===== src/rtl/mips_pkg.sv =====
// Shared types and constants for the MIPS instruction-fetch slice.
package mips_pkg;

    localparam logic [31:0] NOP_WORD_DEFAULT = 32'h0000_0000;
    localparam logic [31:0] PC_INC           = 32'd4;
    localparam logic [5:0]  FUNCT_JR         = 6'd8;

    typedef enum logic [1:0] {
        IDLE   = 2'd0,
        FETCH  = 2'd1,
        HOLD   = 2'd2,
        SQUASH = 2'd3
    } fetch_state_t;

    function automatic logic [31:0] word_align(input logic [31:0] addr);
        return {addr[31:2], 2'b00};
    endfunction

endpackage


===== src/rtl/mips_pc_gen.sv =====
// Program counter: sequential +4 advance (32-bit wrap) or word-aligned redirect.
module mips_pc_gen
    import mips_pkg::*;
#(
    parameter logic [31:0] RESET_PC = 32'h0000_0000
) (
    input  logic        clk,
    input  logic        rst_n,
    input  logic        inc,
    input  logic        redirect,
    input  logic [31:0] target,
    output logic [31:0] pc
);

    logic [31:0] pc_reg;
    logic [31:0] pc_next;

    // Redirect wins over increment; the target's low bits are dropped.
    always_comb begin
        pc_next = pc_reg;
        if (redirect) begin
            pc_next = word_align(target);
        end else if (inc) begin
            pc_next = pc_reg + PC_INC;
        end
    end

    always_ff @(posedge clk or negedge rst_n) begin
        if (!rst_n) begin
            pc_reg <= word_align(RESET_PC);
        end else begin
            pc_reg <= pc_next;
        end
    end

    assign pc = pc_reg;

endmodule


===== src/rtl/mips_fetch_unit.sv =====
// Instruction-fetch stage: single-outstanding imem reads, one-word skid, JR redirect.
// FETCH_DELAY_SLOT_EN: deliver the sequential word after a JR instead of squashing it.
module mips_fetch_unit
    import mips_pkg::*;
#(
    parameter logic [31:0] RESET_PC = 32'h0000_0000,
    parameter logic [31:0] NOP_WORD = NOP_WORD_DEFAULT
) (
    input  logic        clk,
    input  logic        rst_n,
    input  logic        stall,
    input  logic        jump_register,
    input  logic [31:0] jr_target,
    output logic        imem_req,
    output logic [31:0] imem_addr,
    input  logic [31:0] imem_rdata,
    input  logic        imem_valid,
    output logic [31:0] instruction,
    output logic [31:0] pc_out,
    output logic        instr_valid
);

    fetch_state_t state_reg, state_next;
    logic [31:0]  instr_reg, instr_next;
    logic [31:0]  pc_out_reg, pc_out_next;
    logic         valid_reg, valid_next;
    logic [31:0]  skid_reg, skid_next;
    logic [31:0]  skid_pc_reg, skid_pc_next;
    logic [31:0]  tgt_reg, tgt_next;
`ifdef FETCH_DELAY_SLOT_EN
    logic         pend_reg, pend_next;
`endif

    logic        pc_inc;
    logic        pc_redirect;
    logic [31:0] pc_target;
    logic [31:0] pc;
    logic        jr_fire;
    logic [31:0] jr_aligned;

    assign jr_fire    = jump_register & valid_reg & ~stall;
    assign jr_aligned = word_align(jr_target);

    mips_pc_gen #(
        .RESET_PC (RESET_PC)
    ) u_pc_gen (
        .clk      (clk),
        .rst_n    (rst_n),
        .inc      (pc_inc),
        .redirect (pc_redirect),
        .target   (pc_target),
        .pc       (pc)
    );

    always_comb begin
        state_next   = state_reg;
        instr_next   = instr_reg;
        pc_out_next  = pc_out_reg;
        valid_next   = valid_reg;
        skid_next    = skid_reg;
        skid_pc_next = skid_pc_reg;
        tgt_next     = tgt_reg;
`ifdef FETCH_DELAY_SLOT_EN
        pend_next    = pend_reg;
`endif
        pc_inc       = 1'b0;
        pc_redirect  = 1'b0;
        pc_target    = jr_aligned;
        imem_req     = 1'b0;

        case (state_reg)
            IDLE: begin
                state_next = FETCH;
            end
            FETCH: begin
                imem_req = 1'b1;
                if (imem_valid) begin
`ifdef FETCH_DELAY_SLOT_EN
                    if (stall) begin
                        skid_next    = imem_rdata;
                        skid_pc_next = pc;
                        state_next   = HOLD;
                    end else begin
                        instr_next  = imem_rdata;
                        pc_out_next = pc;
                        valid_next  = 1'b1;
                    end
                    pend_next = 1'b0;
                    if (jr_fire) begin
                        pc_redirect = 1'b1;
                    end else if (pend_reg) begin
                        pc_redirect = 1'b1;
                        pc_target   = tgt_reg;
                    end else begin
                        pc_inc = 1'b1;
                    end
`else
                    if (jr_fire) begin
                        // Returning word is the sequential one after JR: drop it.
                        instr_next  = NOP_WORD;
                        valid_next  = 1'b0;
                        pc_redirect = 1'b1;
                    end else if (stall) begin
                        skid_next    = imem_rdata;
                        skid_pc_next = pc;
                        pc_inc       = 1'b1;
                        state_next   = HOLD;
                    end else begin
                        instr_next  = imem_rdata;
                        pc_out_next = pc;
                        valid_next  = 1'b1;
                        pc_inc      = 1'b1;
                    end
`endif
                end else if (jr_fire) begin
                    // imem_addr must stay put while the request is open, so the
                    // redirect is parked in tgt_reg until the response arrives.
                    instr_next = NOP_WORD;
                    valid_next = 1'b0;
                    tgt_next   = jr_aligned;
`ifdef FETCH_DELAY_SLOT_EN
                    pend_next  = 1'b1;
`else
                    state_next = SQUASH;
`endif
                end else if (!stall) begin
                    instr_next = NOP_WORD;
                    valid_next = 1'b0;
                end
            end
            HOLD: begin
                if (!stall) begin
                    state_next = FETCH;
                    if (jr_fire) begin
                        pc_redirect = 1'b1;
                    end
`ifdef FETCH_DELAY_SLOT_EN
                    instr_next  = skid_reg;
                    pc_out_next = skid_pc_reg;
                    valid_next  = 1'b1;
`else
                    if (jr_fire) begin
                        instr_next = NOP_WORD;
                        valid_next = 1'b0;
                    end else begin
                        instr_next  = skid_reg;
                        pc_out_next = skid_pc_reg;
                        valid_next  = 1'b1;
                    end
`endif
                end
            end
            SQUASH: begin
                imem_req = 1'b1;
                if (imem_valid) begin
                    pc_redirect = 1'b1;
                    pc_target   = tgt_reg;
                    state_next  = FETCH;
                end
            end
            default: begin
                state_next = IDLE;
            end
        endcase
    end

    always_ff @(posedge clk or negedge rst_n) begin
        if (!rst_n) begin
            state_reg   <= IDLE;
            instr_reg   <= NOP_WORD;
            pc_out_reg  <= RESET_PC;
            valid_reg   <= 1'b0;
            skid_reg    <= NOP_WORD;
            skid_pc_reg <= RESET_PC;
            tgt_reg     <= RESET_PC;
`ifdef FETCH_DELAY_SLOT_EN
            pend_reg    <= 1'b0;
`endif
        end else begin
            state_reg   <= state_next;
            instr_reg   <= instr_next;
            pc_out_reg  <= pc_out_next;
            valid_reg   <= valid_next;
            skid_reg    <= skid_next;
            skid_pc_reg <= skid_pc_next;
            tgt_reg     <= tgt_next;
`ifdef FETCH_DELAY_SLOT_EN
            pend_reg    <= pend_next;
`endif
        end
    end

    assign imem_addr   = pc;
    assign instruction = instr_reg;
    assign pc_out      = pc_out_reg;
    assign instr_valid = valid_reg;

endmodule


===== config.mk =====
export PLATFORM = ihp-sg13g2
export DESIGN_NAME = mips_fetch_unit
export DESIGN_NICKNAME = d
export VERILOG_FILES = /design/src/rtl/mips_pkg.sv /design/src/rtl/mips_pc_gen.sv /design/src/rtl/mips_fetch_unit.sv
export SDC_FILE = /design/constraint.sdc
export NUM_CORES = 1
export LEC_CHECK = 0
export ABC_AREA = 1
export ABC_CLOCK_PERIOD_IN_PS = 2400
export BUFFER_PORTS_ARGS = -buffer_cell sg13g2_buf_2
export CAP_MARGIN = 20
export CORE_MARGIN = 25
export CORE_UTILIZATION = 35
export DETAILED_ROUTE_END_ITERATION = 16
export MAX_ROUTING_LAYER = Metal4
export SLEW_MARGIN = 20
export SYNTH_ARGS = -nofsm -noshare
export SYNTH_HDL_FRONTEND = slang
export SYNTH_SLANG_ARGS = --single-unit

===== constraint.sdc =====
create_clock -name clk -period 2.4 [get_ports clk]
set_clock_uncertainty 0.05 [all_clocks]
set_input_delay 0.12 -clock clk [delete_from_list [all_inputs] [get_ports clk]]
set_output_delay 0.12 -clock clk [all_outputs]
set_load 0.01 [all_outputs]

==> impl_table.tex, run 1 <==
\begin{tabular}{lr}
\hline
Metric & Value \\
\hline
\multicolumn{2}{l}{\textbf{Synth}} \\
Flip-flop cell with the highest count after synthesis & dfrbpq\_1 \\
Most numerous cell types in the synthesized netlist & dfrbpq\_1 (187), o21ai\_1 (162), nand2\_1 (160), a21oi\_1 (92), inv\_1 (77) \\
Dominant cell type by area after synthesis & dfrbpq\_1 \\
Top-area cell type share of the netlist area & 58.16\% \\
Proportion of synthesized chip area in sequential cells & 58.16\% \\
Cell count after synthesis & 944 \\
Synth unique cells & 25 \\
Mean instance size in the synthesized netlist & 16.69 µm² \\
Number of warnings printed during yosys synthesis & 1 \\
Number of storage elements in the synthesis netlist & 187 \\
Most numerous cell in the Yosys netlist & dfrbpq\_1 \\
Area of the mapped netlist & 0.01575 mm² \\
Largest cells by area after synthesis & dfrbpq\_1 (58\%), o21ai\_1 (9.3\%), nand2\_1 (7.4\%) \\
\multicolumn{2}{l}{\textbf{STA}} \\
Time the worst path needs with I/O delays and setup & 2.327 ns \\
Worst-Margin Slew & 0.4142 ns \\
Final setup vio count & 0 \\
Final Slew Violations & 0 \\
Peak clock frequency supported by timing & 429.7 MHz \\
Worst setup slack after layout & 0.07258 ns \\
Setup repair after global routing missed its margin & yes \\
Max-Slew Margin vs Limit & 83.48\% \\
Final period utilization & 96.98\% \\
Max-fanout violation count & 1 \\
Number of hold violations in the final report & 0 \\
\multicolumn{2}{l}{\textbf{Pwr}} \\
Worst supply voltage drop on vdd & 0.01755 V \\
Leakage component of the power & 1619 nW \\
Power density over the cells & 641.6 mW/mm² \\
\multicolumn{2}{l}{\textbf{Route}} \\
Vias per std cell & 5.788 \\
Number of detailed-route iterations in the first pass & 4 \\
Total routed wirelength & 35.66 mm \\
Post-route antenna net violation count & 0 \\
Iteration-0 DRC Markers & 325 \\
Total number of vias & 7519 \\
Drt wl/cell & 27.45 µm \\
Residual DRC & 0 \\
\multicolumn{2}{l}{\textbf{Layout}} \\
Area added between synthesis and finish & 28.98\% \\
Number of fillers in the final layout & 2600 \\
Ant diodes & 0 \\
Number of non-filler instances in the completed layout & 1299 \\
Share of final-layout standard cells stronger than drive strength 1 & 17.63\% \\
Area occupied by multi-input gates & 0.005632 mm² \\
Post-layout nets & 1365 \\
Register area & 0.009168 mm² \\
\multicolumn{2}{l}{\textbf{GRT}} \\
Maximum number of pins on one net before global-route repair & 17 \\
Overflow left after global routing & 0 \\
Antenna violations before repair & 0 \\
Fraction of Metal2 tracks used by global routing & 16.13\% \\
Total routing usage reported by global routing & 9.347\% \\
Number of global-route vias before repair & 7903 \\
Global-route Metal3 utilization & 11.33\% \\
First-pass GRT wire length & 53.83 mm \\
Routing usage on Metal4 & 0.04394\% \\
GRT Max-Usage Layer & Metal2 \\
\multicolumn{2}{l}{\textbf{Clock network}} \\
CTS tree & done \\
Clock edge transition at the registers on the reported setup and hold paths & 0.03 ns \\
Sink Count & 187 \\
Clock tree buffer depth & 3 \\
Maximum level of the CTS H-tree & 5 \\
Source-to-sink clock delay at the later pin of the worst-skew pair & 0.38 ns \\
CTS Root Cell & buf\_8 \\
Num CTS Buffers & 49 \\
\multicolumn{2}{l}{\textbf{Floorplan}} \\
N\_taps & 0 \\
Initial core utilization & 35.79\% \\
Die ar. & 0.06872 mm² \\
Area of the core & 0.04401 mm² \\
Num ports & 167 \\
Die height & 262.2 µm \\
Die W & 262.2 µm \\
Number of rows in the core area & 55 \\
\multicolumn{2}{l}{\textbf{Setup path}} \\
Worst-path maximum fanout & 5 \\
Critical Path AT & 2.53 ns \\
Critical Path Sink Type & flip-flop \\
Type of the worst setup path & flip-flop to flip-flop \\
Type of element launching the critical path & flip-flop \\
Required time reported for the critical path endpoint & 2.61 ns \\
\multicolumn{2}{l}{\textbf{Place}} \\
Post-placement worst setup slack & 0.02804 ns \\
Last weighted congestion value of the routability-driven placer & 0.6807 \\
Placed cells & 1167 \\
Hpwl dp & 27.45 mm \\
Number of I/O port buffers & 160 \\
\multicolumn{2}{l}{\textbf{Run status}} \\
Failing checks & max-fanout violations \\
Result of the run & finished, violations left \\
\multicolumn{2}{l}{\textbf{Min path}} \\
Class of the worst hold path & input pin to flip-flop \\
\multicolumn{2}{l}{\textbf{Flow run}} \\
Total of max-cap violations & 0 \\
\hline
\end{tabular}
-- kinds of logic (layout without fill, tap and decap cells) --
group	count (synthesis)	in the layout	synth area share (%)
buffers and inverters	146	498	6.094
flip-flops	187	187	58.16
AND/OR/NAND/NOR	269	269	13.24
other	1	4	0.04608
AO/OA/AOI/OAI	297	297	17.63
multiplexers	34	34	3.917
XOR/XNOR	10	10	0.9215
-- cell type report --
class / count / share of cell area [%]
clock buffer: 49 / 7.403
clock inverter: 5 / 0.1340
inverter: 80 / 2.206
multi-input combinational: 610 / 27.72
sequential: 187 / 45.12
tie: 4 / 0.1429
timing repair buffer: 364 / 17.27
-- metrics by stage --
step                      util, %  setup TNS (ns)  total power, mW  cell area [µm²]  hold WS [ns]
after floorplan                 -               0            8.613            15770        0.1670
after global placement      40.04               0            9.959            17620        0.2270
after detailed placement    40.04               0            10.04            17620        0.2305
after CTS                   45.86               0            13.09            20180       0.01457
after global routing        46.17        -0.08919            13.77            20320       0.05228
final                       46.17               0            13.04            20320       0.04802
-- critical path: stages (launching register included) --
cell	delay, ns
dfrbpq_2	0.20
inv_4	0.04
nor3_2	0.11
nand4_1	0.19
nor3_2	0.15
nand4_1	0.18
nor3_2	0.11
nand4_1	0.18
nor3_2	0.18
nand4_1	0.15
buf_2	0.11
nor3_2	0.13
buf_2	0.14
nand2_2	0.05
xnor2_1	0.10
o21ai_1	0.10
nand2_1	0.05
-- cell usage in the layout (no fill, tap or decap), drive strengths merged --
master and instances:
nor2 72, dfrbpq 187, or3 1, buf 350, o21ai 162, tielo 4, a21o 3, mux2 34
a21oi 92, and3 1, nand4 8, inv 85, a22oi 40, nand3 13, nor3 6, nand2 163
xnor2 10, nor2b 2, and2 3, dlygate4sd3 63
-- metal layers --
layer,vias to the layer above,wire length (µm)
Metal5,-,0
Metal3,69,16510
Metal1,4022,-
Metal4,0,459
Metal2,3428,18690
-- repair_timing --
action	in CTS	in global routing
endpoints found under the setup margin	0	6
hold buffers	63	0
setup buffers	0	15
gates resized for setup	0	8
hold endpoints to repair	97	0
-- report_power, final --
part / internal, mW / switching [mW] / total, mW
combinational: 1.34 / 1.92 / 3.27
sequential: 6.26 / 0.539 / 6.80
clock: 1.98 / 0.979 / 2.97
-- path summary, 6_finish.rpt --
path / slack, ns / endpoint / depth (start not counted) / start
setup / recovery: 0.07 / u_pc_gen.pc[28]$_DFFE_PN0P_ / 16 / u_pc_gen.pc[4]$_DFFE_PN0P_
hold / removal: 0.05 / instr_valid$_DFFE_PN0P_ / 4 / jump_register
setup reg to reg: 0.07 / u_pc_gen.pc[28]$_DFFE_PN0P_ / 16 / u_pc_gen.pc[4]$_DFFE_PN0P_
hold reg to reg: 0.24 / instruction[23]$_DFFE_PN0P_ / 2 / instruction[23]$_DFFE_PN0P_
max in group asynchronous: 1.53 / skid_reg[18]$_DFFE_PN0P_ / 4 / rst_n
min in group asynchronous: 0.14 / instruction[7]$_DFFE_PN0P_ / 2 / rst_n
No activity file was read; power rests on OpenSTA's default activity.
==> inputs of run 2 (changes only) <==
--- a/config.mk
+++ b/config.mk
@@ -11,6 +11,7 @@
 export CAP_MARGIN = 20
 export CORE_MARGIN = 25
 export CORE_UTILIZATION = 35
+export CTS_BUF_LIST = sg13g2_buf_8
 export DETAILED_ROUTE_END_ITERATION = 16
 export MAX_ROUTING_LAYER = Metal4
 export SLEW_MARGIN = 20
==> run 2 against run 1 <==
The flow still finishes with violations (max-fanout violations). Clock-buffer cell count unchanged. Register-to-register slack about the same. Flip-flop and latch count unchanged. Sequential power about the same. Die area unchanged. Critical path depth unchanged. Global-route usage decreased by 0.052 points. First-iteration DRC count decreased by 2.2%. Critical path type unchanged. Largest cell class unchanged. Highest routed layer unchanged.
==> impl_table.tex, run 2 (synthesized netlist as in run 1, its figures left out) <==
\begin{tabular}{lr}
\hline
Metric & Value \\
\hline
\multicolumn{2}{l}{\textbf{Pwr}} \\
Sequential cell fraction of total power & 54.7\% \\
Internal power & 9.093 mW \\
Worst supply voltage drop on vdd & 0.01276 V \\
Net switching power & 3.338 mW \\
Net switching fraction of the power & 26.85\% \\
Leakage component of the power & 1630 nW \\
Fraction of power consumed by the clock network & 19.3\% \\
Power density over the cells & 624.4 mW/mm² \\
Gate power share & 26.0\% \\
\multicolumn{2}{l}{\textbf{Clock network}} \\
Sink Count & 187 \\
Clock edge transition at the registers on the reported setup and hold paths & 0.03 ns \\
Clock tree buffer depth & 3 \\
CTS Root Cell & buf\_8 \\
CTS tree & done \\
Maximum level of the CTS H-tree & 5 \\
Source-to-sink clock delay at the later pin of the worst-skew pair & 0.31 ns \\
Num CTS Buffers & 49 \\
\multicolumn{2}{l}{\textbf{STA}} \\
Time the worst path needs with I/O delays and setup & 2.315 ns \\
Final setup vio count & 0 \\
Max-fanout violation count & 1 \\
Peak clock frequency supported by timing & 431.9 MHz \\
Final TNS setup & 0 ns \\
Final Slew Violations & 0 \\
Worst-Margin Slew & 0.3929 ns \\
Worst setup slack after layout & 0.08457 ns \\
Final period utilization & 96.48\% \\
Tightest hold margin & 0.1006 ns \\
Max-Slew Margin vs Limit & 84.33\% \\
Number of hold violations in the final report & 0 \\
\multicolumn{2}{l}{\textbf{Setup path}} \\
Longest individual stage delay on the worst path & 0.20 ns \\
Register-to-Register Path Depth & 16 \\
End of the critical path & u\_pc\_gen.pc[28]\$\_DFFE\_PN0P\_ \\
Critical Path AT & 2.46 ns \\
Critical Path Sink Type & flip-flop \\
Ordered list of cells on the worst path & inv\_4 -> nor3\_2 -> nand4\_1 -> nor3\_2 -> nand4\_1 -> nor3\_2 -> nand4\_1 -> nor3\_2 -> nand4\_1 -> buf\_2 -> nor3\_2 -> buf\_2 -> nand2\_2 -> xnor2\_1 -> o21ai\_1 -> nand2\_1 \\
Setup crit start & u\_pc\_gen.pc[4]\$\_DFFE\_PN0P\_ \\
End of the worst register-to-register path & u\_pc\_gen.pc[28]\$\_DFFE\_PN0P\_ \\
Reg-to-reg setup timing slack & 0.08 ns \\
Worst-path maximum fanout & 5 \\
Cell type of the slowest stage on the worst timing path & dfrbpq\_2 \\
FF-to-FF Start & u\_pc\_gen.pc[4]\$\_DFFE\_PN0P\_ \\
Family with the most delay on the worst path & simple AND/OR/NAND/NOR gates \\
WP depth & 16 \\
Type of element launching the critical path & flip-flop \\
Type of the worst setup path & flip-flop to flip-flop \\
Required time reported for the critical path endpoint & 2.54 ns \\
Most common cell type on the critical path & nor3\_2 \\
Count of buffer and inverter cells on the critical path & 3 \\
\multicolumn{2}{l}{\textbf{Layout}} \\
Area added between synthesis and finish & 26.41\% \\
Most common cell after layout, fill and taps aside & dfrbpq\_1 \\
Ant diodes & 0 \\
Highest-count cells in the layout ignoring fill and taps & dfrbpq\_1 (184), buf\_2 (163), o21ai\_1 (162) \\
Share of final-layout standard cells stronger than drive strength 1 & 17.56\% \\
Post-layout nets & 1359 \\
Number of fillers in the final layout & 2646 \\
Number of non-filler instances in the completed layout & 1293 \\
\multicolumn{2}{l}{\textbf{GRT}} \\
First-pass GRT wire length & 53.65 mm \\
Overflow left after global routing & 0 \\
Maximum number of pins on one net before global-route repair & 17 \\
Number of global-route vias before repair & 7879 \\
Antenna violations before repair & 0 \\
Total routing usage reported by global routing & 9.296\% \\
\multicolumn{2}{l}{\textbf{Route}} \\
Number of detailed-route iterations in the first pass & 4 \\
Total number of vias & 7522 \\
Iteration-0 DRC Markers & 318 \\
Residual DRC & 0 \\
Post-route antenna net violation count & 0 \\
Vias per std cell & 5.817 \\
Total routed wirelength & 35.41 mm \\
Drt wl/cell & 27.39 µm \\
\multicolumn{2}{l}{\textbf{Place}} \\
Number of I/O port buffers & 160 \\
Placed cells & 1167 \\
Post-placement worst setup slack & 0.02804 ns \\
Last weighted congestion value of the routability-driven placer & 0.6807 \\
Hpwl dp & 27.45 mm \\
\multicolumn{2}{l}{\textbf{Floorplan}} \\
Die ar. & 0.06872 mm² \\
Num ports & 167 \\
Area of the core & 0.04401 mm² \\
Die height & 262.2 µm \\
Initial core utilization & 35.79\% \\
Number of rows in the core area & 55 \\
Die W & 262.2 µm \\
N\_taps & 0 \\
\multicolumn{2}{l}{\textbf{Run status}} \\
Failing checks & max-fanout violations \\
Result of the run & finished, violations left \\
\multicolumn{2}{l}{\textbf{Flow run}} \\
Total of max-cap violations & 0 \\
\multicolumn{2}{l}{\textbf{Min path}} \\
Class of the worst hold path & input pin to flip-flop \\
\hline
\end{tabular}
## run 2: layout make-up
| class | instances | area, µm² | share of cell area, % |
|---|---|---|---|
| Clock buffer | 49 | 1156 | 5.804 |
| Clock inverter | 5 | 27.22 | 0.1367 |
| Inverter | 80 | 444.5 | 2.232 |
| Multi-Input combinational cell | 610 | 5625 | 28.25 |
| Sequential cell | 187 | 9166 | 46.03 |
| Tie cell | 4 | 29.03 | 0.1458 |
| Timing Repair Buffer | 358 | 3466 | 17.40 |
## run 2: worst register-to-register path, stage delays in order, from the launching register on
cell and delay (ns):
dfrbpq_2 0.20, inv_4 0.04, nor3_2 0.11, nand4_1 0.19, nor3_2 0.15, nand4_1 0.17
nor3_2 0.11, nand4_1 0.17, nor3_2 0.18, nand4_1 0.15, buf_2 0.11, nor3_2 0.13
buf_2 0.14, nand2_2 0.05, xnor2_1 0.10, o21ai_1 0.10, nand2_1 0.05
## run 2: per-stage QoR
step / area, µm² / utilization (%) / total power [mW]
2_1_floorplan: 15770 / - / 8.613
3_3_place_gp: 17620 / 40.04 / 9.959
3_5_place_dp: 17620 / 40.04 / 10.04
4_1_cts: 19820 / 45.03 / 12.52
5_1_grt: 19910 / 45.25 / 13.16
6_report: 19910 / 45.25 / 12.43
## run 2: routing by layer
metal   GRT usage [%]  vias to the layer above  part of all wire [%]  wire [µm]
Metal5              -                        -                     0          0
Metal3          11.31                       82                    47      16490
Metal1              -                     4012                     -          -
Metal4              0                        0                   1.4        513
Metal2          16.03                     3428                    52      18410
## run 2: worst min-delay path by stage
stage | from | endpoint | slack, ns | cells after the start
after floorplan | rst_n | instr_valid$_DFFE_PN0P_ | 0.17 | 0
after global placement | skid_pc_reg[8]$_DFFE_PN0P_ | skid_pc_reg[8]$_DFFE_PN0P_ | 0.23 | 2
after detailed placement | instruction[20]$_DFFE_PN0P_ | instruction[20]$_DFFE_PN0P_ | 0.23 | 2
after CTS | stall | instr_valid$_DFFE_PN0P_ | 0.02 | 3
after global routing | jump_register | instr_valid$_DFFE_PN0P_ | 0.09 | 4
final | jump_register | instr_valid$_DFFE_PN0P_ | 0.10 | 4
## run 2: power by group through the flow
stage | registers (mW) | clock network, mW | logic (mW)
2_1_floorplan | 6.85 | 0 | 1.77
3_3_place_gp | 6.78 | 0 | 3.17
3_5_place_dp | 6.83 | 0 | 3.21
4_1_cts | 6.80 | 2.43 | 3.29
5_1_grt | 6.92 | 2.57 | 3.68
6_report | 6.80 | 2.40 | 3.24
## run 2: timing repair
item,CTS,global route
resized for setup,0,5
setup endpoints to repair,0,6
hold endpoints to repair,93,1
hold buffers,62,1
setup buffers,0,9
==> inputs of run 3 (changes only) <==
--- a/config.mk
+++ b/config.mk
@@ -9,11 +9,15 @@
 export ABC_CLOCK_PERIOD_IN_PS = 2400
 export BUFFER_PORTS_ARGS = -buffer_cell sg13g2_buf_2
 export CAP_MARGIN = 20
+export CELL_PAD_IN_SITES_DETAIL_PLACEMENT = 0
+export CELL_PAD_IN_SITES_GLOBAL_PLACEMENT = 1
 export CORE_MARGIN = 25
 export CORE_UTILIZATION = 35
 export CTS_BUF_LIST = sg13g2_buf_8
 export DETAILED_ROUTE_END_ITERATION = 16
 export MAX_ROUTING_LAYER = Metal4
+export PLACE_DENSITY_LB_ADDON = 0.1
+export REMOVE_ABC_BUFFERS = 1
 export SLEW_MARGIN = 20
 export SYNTH_ARGS = -nofsm -noshare
 export SYNTH_HDL_FRONTEND = slang
==> run 3 against run 2 <==
The run still ends with max-fanout violations unresolved. Critical path depth grew 2. Global-route usage grew 0.23 points. Setup slack lost 0.030 ns. Cell area grew 0.33%. Total power shrank 0.14%. Sequential share of layout area shrank 0.16 points. First-iteration DRC count shrank 15%. Highest routed layer unchanged.
==> impl_table.tex, run 3 (synthesized netlist as in run 1, its figures left out) <==
\begin{tabular}{lr}
\hline
Metric & Value \\
\hline
\multicolumn{2}{l}{\textbf{Run status}} \\
Result of the run & finished, violations left \\
Failing checks & max-fanout violations \\
\multicolumn{2}{l}{\textbf{Floorplan}} \\
Number of rows in the core area & 55 \\
Area of the core & 0.04401 mm² \\
Die ar. & 0.06872 mm² \\
Die height & 262.2 µm \\
Num ports & 167 \\
Die W & 262.2 µm \\
N\_taps & 0 \\
Initial core utilization & 35.79\% \\
\multicolumn{2}{l}{\textbf{Layout}} \\
Final std cell area, no fill & 0.01998 mm² \\
Post-layout nets & 1362 \\
Highest-count cells in the layout ignoring fill and taps & dfrbpq\_1 (185), buf\_2 (172), o21ai\_1 (162) \\
Most common cell after layout, fill and taps aside & dfrbpq\_1 \\
Number of non-filler instances in the completed layout & 1296 \\
Share of final-layout standard cells stronger than drive strength 1 & 18.44\% \\
Area added between synthesis and finish & 26.83\% \\
Share of the core filled with cells in the final layout & 45.40\% \\
Ant diodes & 0 \\
\multicolumn{2}{l}{\textbf{Clock network}} \\
CTS Root Cell & buf\_8 \\
Sink Count & 187 \\
Maximum level of the CTS H-tree & 5 \\
Clock edge transition at the registers on the reported setup and hold paths & 0.03 ns \\
CTS tree & done \\
Source-to-sink clock delay at the later pin of the worst-skew pair & 0.31 ns \\
Clock tree buffer depth & 3 \\
Num CTS Buffers & 49 \\
\multicolumn{2}{l}{\textbf{STA}} \\
Final period utilization & 97.71\% \\
Max-Slew Margin vs Limit & 86.84\% \\
Setup repair after global routing missed its margin & yes \\
Final setup vio count & 0 \\
Final Slew Violations & 0 \\
Time the worst path needs with I/O delays and setup & 2.345 ns \\
Max-fanout violation count & 1 \\
Peak clock frequency supported by timing & 426.4 MHz \\
Worst-Margin Slew & 0.3299 ns \\
Number of hold violations in the final report & 0 \\
Final TNS setup & 0 ns \\
\multicolumn{2}{l}{\textbf{Place}} \\
Placed cells & 1167 \\
Last weighted congestion value of the routability-driven placer & 0.6641 \\
Number of I/O port buffers & 160 \\
Area after detailed placement & 0.01765 mm² \\
Hpwl dp & 27.60 mm \\
\multicolumn{2}{l}{\textbf{Pwr}} \\
Leakage component of the power & 1610 nW \\
Final Total Pwr & 12.42 mW \\
Power density over the cells & 621.4 mW/mm² \\
Worst supply voltage drop on vdd & 0.02004 V \\
\multicolumn{2}{l}{\textbf{GRT}} \\
Overflow left after global routing & 0 \\
Routing usage on Metal4 & 0\% \\
Global-route Metal3 utilization & 11.59\% \\
GRT Max-Usage Layer & Metal2 \\
Maximum number of pins on one net before global-route repair & 17 \\
Number of global-route vias before repair & 8119 \\
First-pass GRT wire length & 54.96 mm \\
Fraction of Metal2 tracks used by global routing & 16.43\% \\
Total routing usage reported by global routing & 9.526\% \\
Antenna violations before repair & 0 \\
\multicolumn{2}{l}{\textbf{Setup path}} \\
Critical Path AT & 2.49 ns \\
Worst-path maximum fanout & 7 \\
Critical Path Sink Type & flip-flop \\
Type of element launching the critical path & flip-flop \\
Type of the worst setup path & flip-flop to flip-flop \\
Required time reported for the critical path endpoint & 2.54 ns \\
\multicolumn{2}{l}{\textbf{Route}} \\
Number of detailed-route iterations in the first pass & 4 \\
Drt wl/cell & 27.66 µm \\
Vias per std cell & 5.772 \\
Total routed wirelength & 35.85 mm \\
Post-route antenna net violation count & 0 \\
Residual DRC & 0 \\
Total number of vias & 7480 \\
Iteration-0 DRC Markers & 269 \\
\multicolumn{2}{l}{\textbf{Flow run}} \\
Total of max-cap violations & 0 \\
\multicolumn{2}{l}{\textbf{Min path}} \\
Class of the worst hold path & input pin to async pin \\
\hline
\end{tabular}
## run 3: cell types whose count changed in the layout (fill, tap and decap cells not counted)
cell / change
buf_8: +1
dfrbpq_1: +1
dlygate4sd3_1: -1
buf_1: -8
nor3_1: -1
buf_2: +9
dfrbpq_2: -1
nor3_2: +1
buf_4: +2
## run 3: power by group
group / switching (mW) / internal [mW] / total, mW
combinational: 1.86 / 1.34 / 3.20
clock: 0.926 / 1.50 / 2.43
sequential: 0.524 / 6.26 / 6.78
## run 3: per-stage QoR
stage | hold WS (ns) | worst slack (ns)
2_1_floorplan | 0.1670 | -0.5855
3_3_place_gp | 0.2264 | -0.02287
3_5_place_dp | 0.2303 | -0.07872
4_1_cts | 0.01403 | 0.02656
5_1_grt | 0.01812 | -0.1702
6_report | 0.02819 | 0.05503
## run 3: path summary, 6_finish.rpt
path	from	end	slack (ns)	cells past startpoint
setup / recovery	u_pc_gen.pc[3]$_DFFE_PN0P_	u_pc_gen.pc[28]$_DFFE_PN0P_	0.06	18
hold / removal	rst_n	u_pc_gen.pc[24]$_DFFE_PN0P_	0.03	1
setup reg to reg	u_pc_gen.pc[3]$_DFFE_PN0P_	u_pc_gen.pc[28]$_DFFE_PN0P_	0.06	18
hold reg to reg	pc_out[13]$_DFFE_PN0P_	pc_out[13]$_DFFE_PN0P_	0.24	2
max in group asynchronous	rst_n	skid_reg[6]$_DFFE_PN0P_	1.54	4
min in group clk	stall	instr_valid$_DFFE_PN0P_	0.03	3
## run 3: what timing repair did
action	4_1_cts	5_1_grt
endpoints found under the hold margin	94	0
pin swaps	1	9
setup endpoints to repair	4	9
gates resized for setup	0	5
setup buffers	3	10
hold buffers	62	0
## run 3: area by class of cell
cell class,count,area [µm²]
fillers,2721,24030
multi-input cells,610,5632
clock buffers,49,1156
clock inverters,5,27.22
repair buffers,361,3525
inverters,80,444.5
tie cells,4,29.03
flip-flops and latches,187,9165
## run 3: critical path, stage by stage, from the launching register on
cell and delay (ns):
dfrbpq_2 0.20, nand2_2 0.07, nor3_2 0.15, nand4_1 0.14, buf_2 0.11, nor3_2 0.13
nand4_1 0.13, buf_2 0.11, nor3_2 0.13, nand4_1 0.17, nor3_2 0.15, nand4_1 0.11
buf_2 0.11, nor3_2 0.09, buf_8 0.11, nand2_2 0.04, xnor2_1 0.10, o21ai_1 0.10
nand2_1 0.05
## run 3: routing by layer
layer | wire [µm] | up-vias
Metal5 | 0 | -
Metal4 | 304 | 0
Metal3 | 16760 | 35
Metal2 | 18790 | 3432
Metal1 | - | 4013
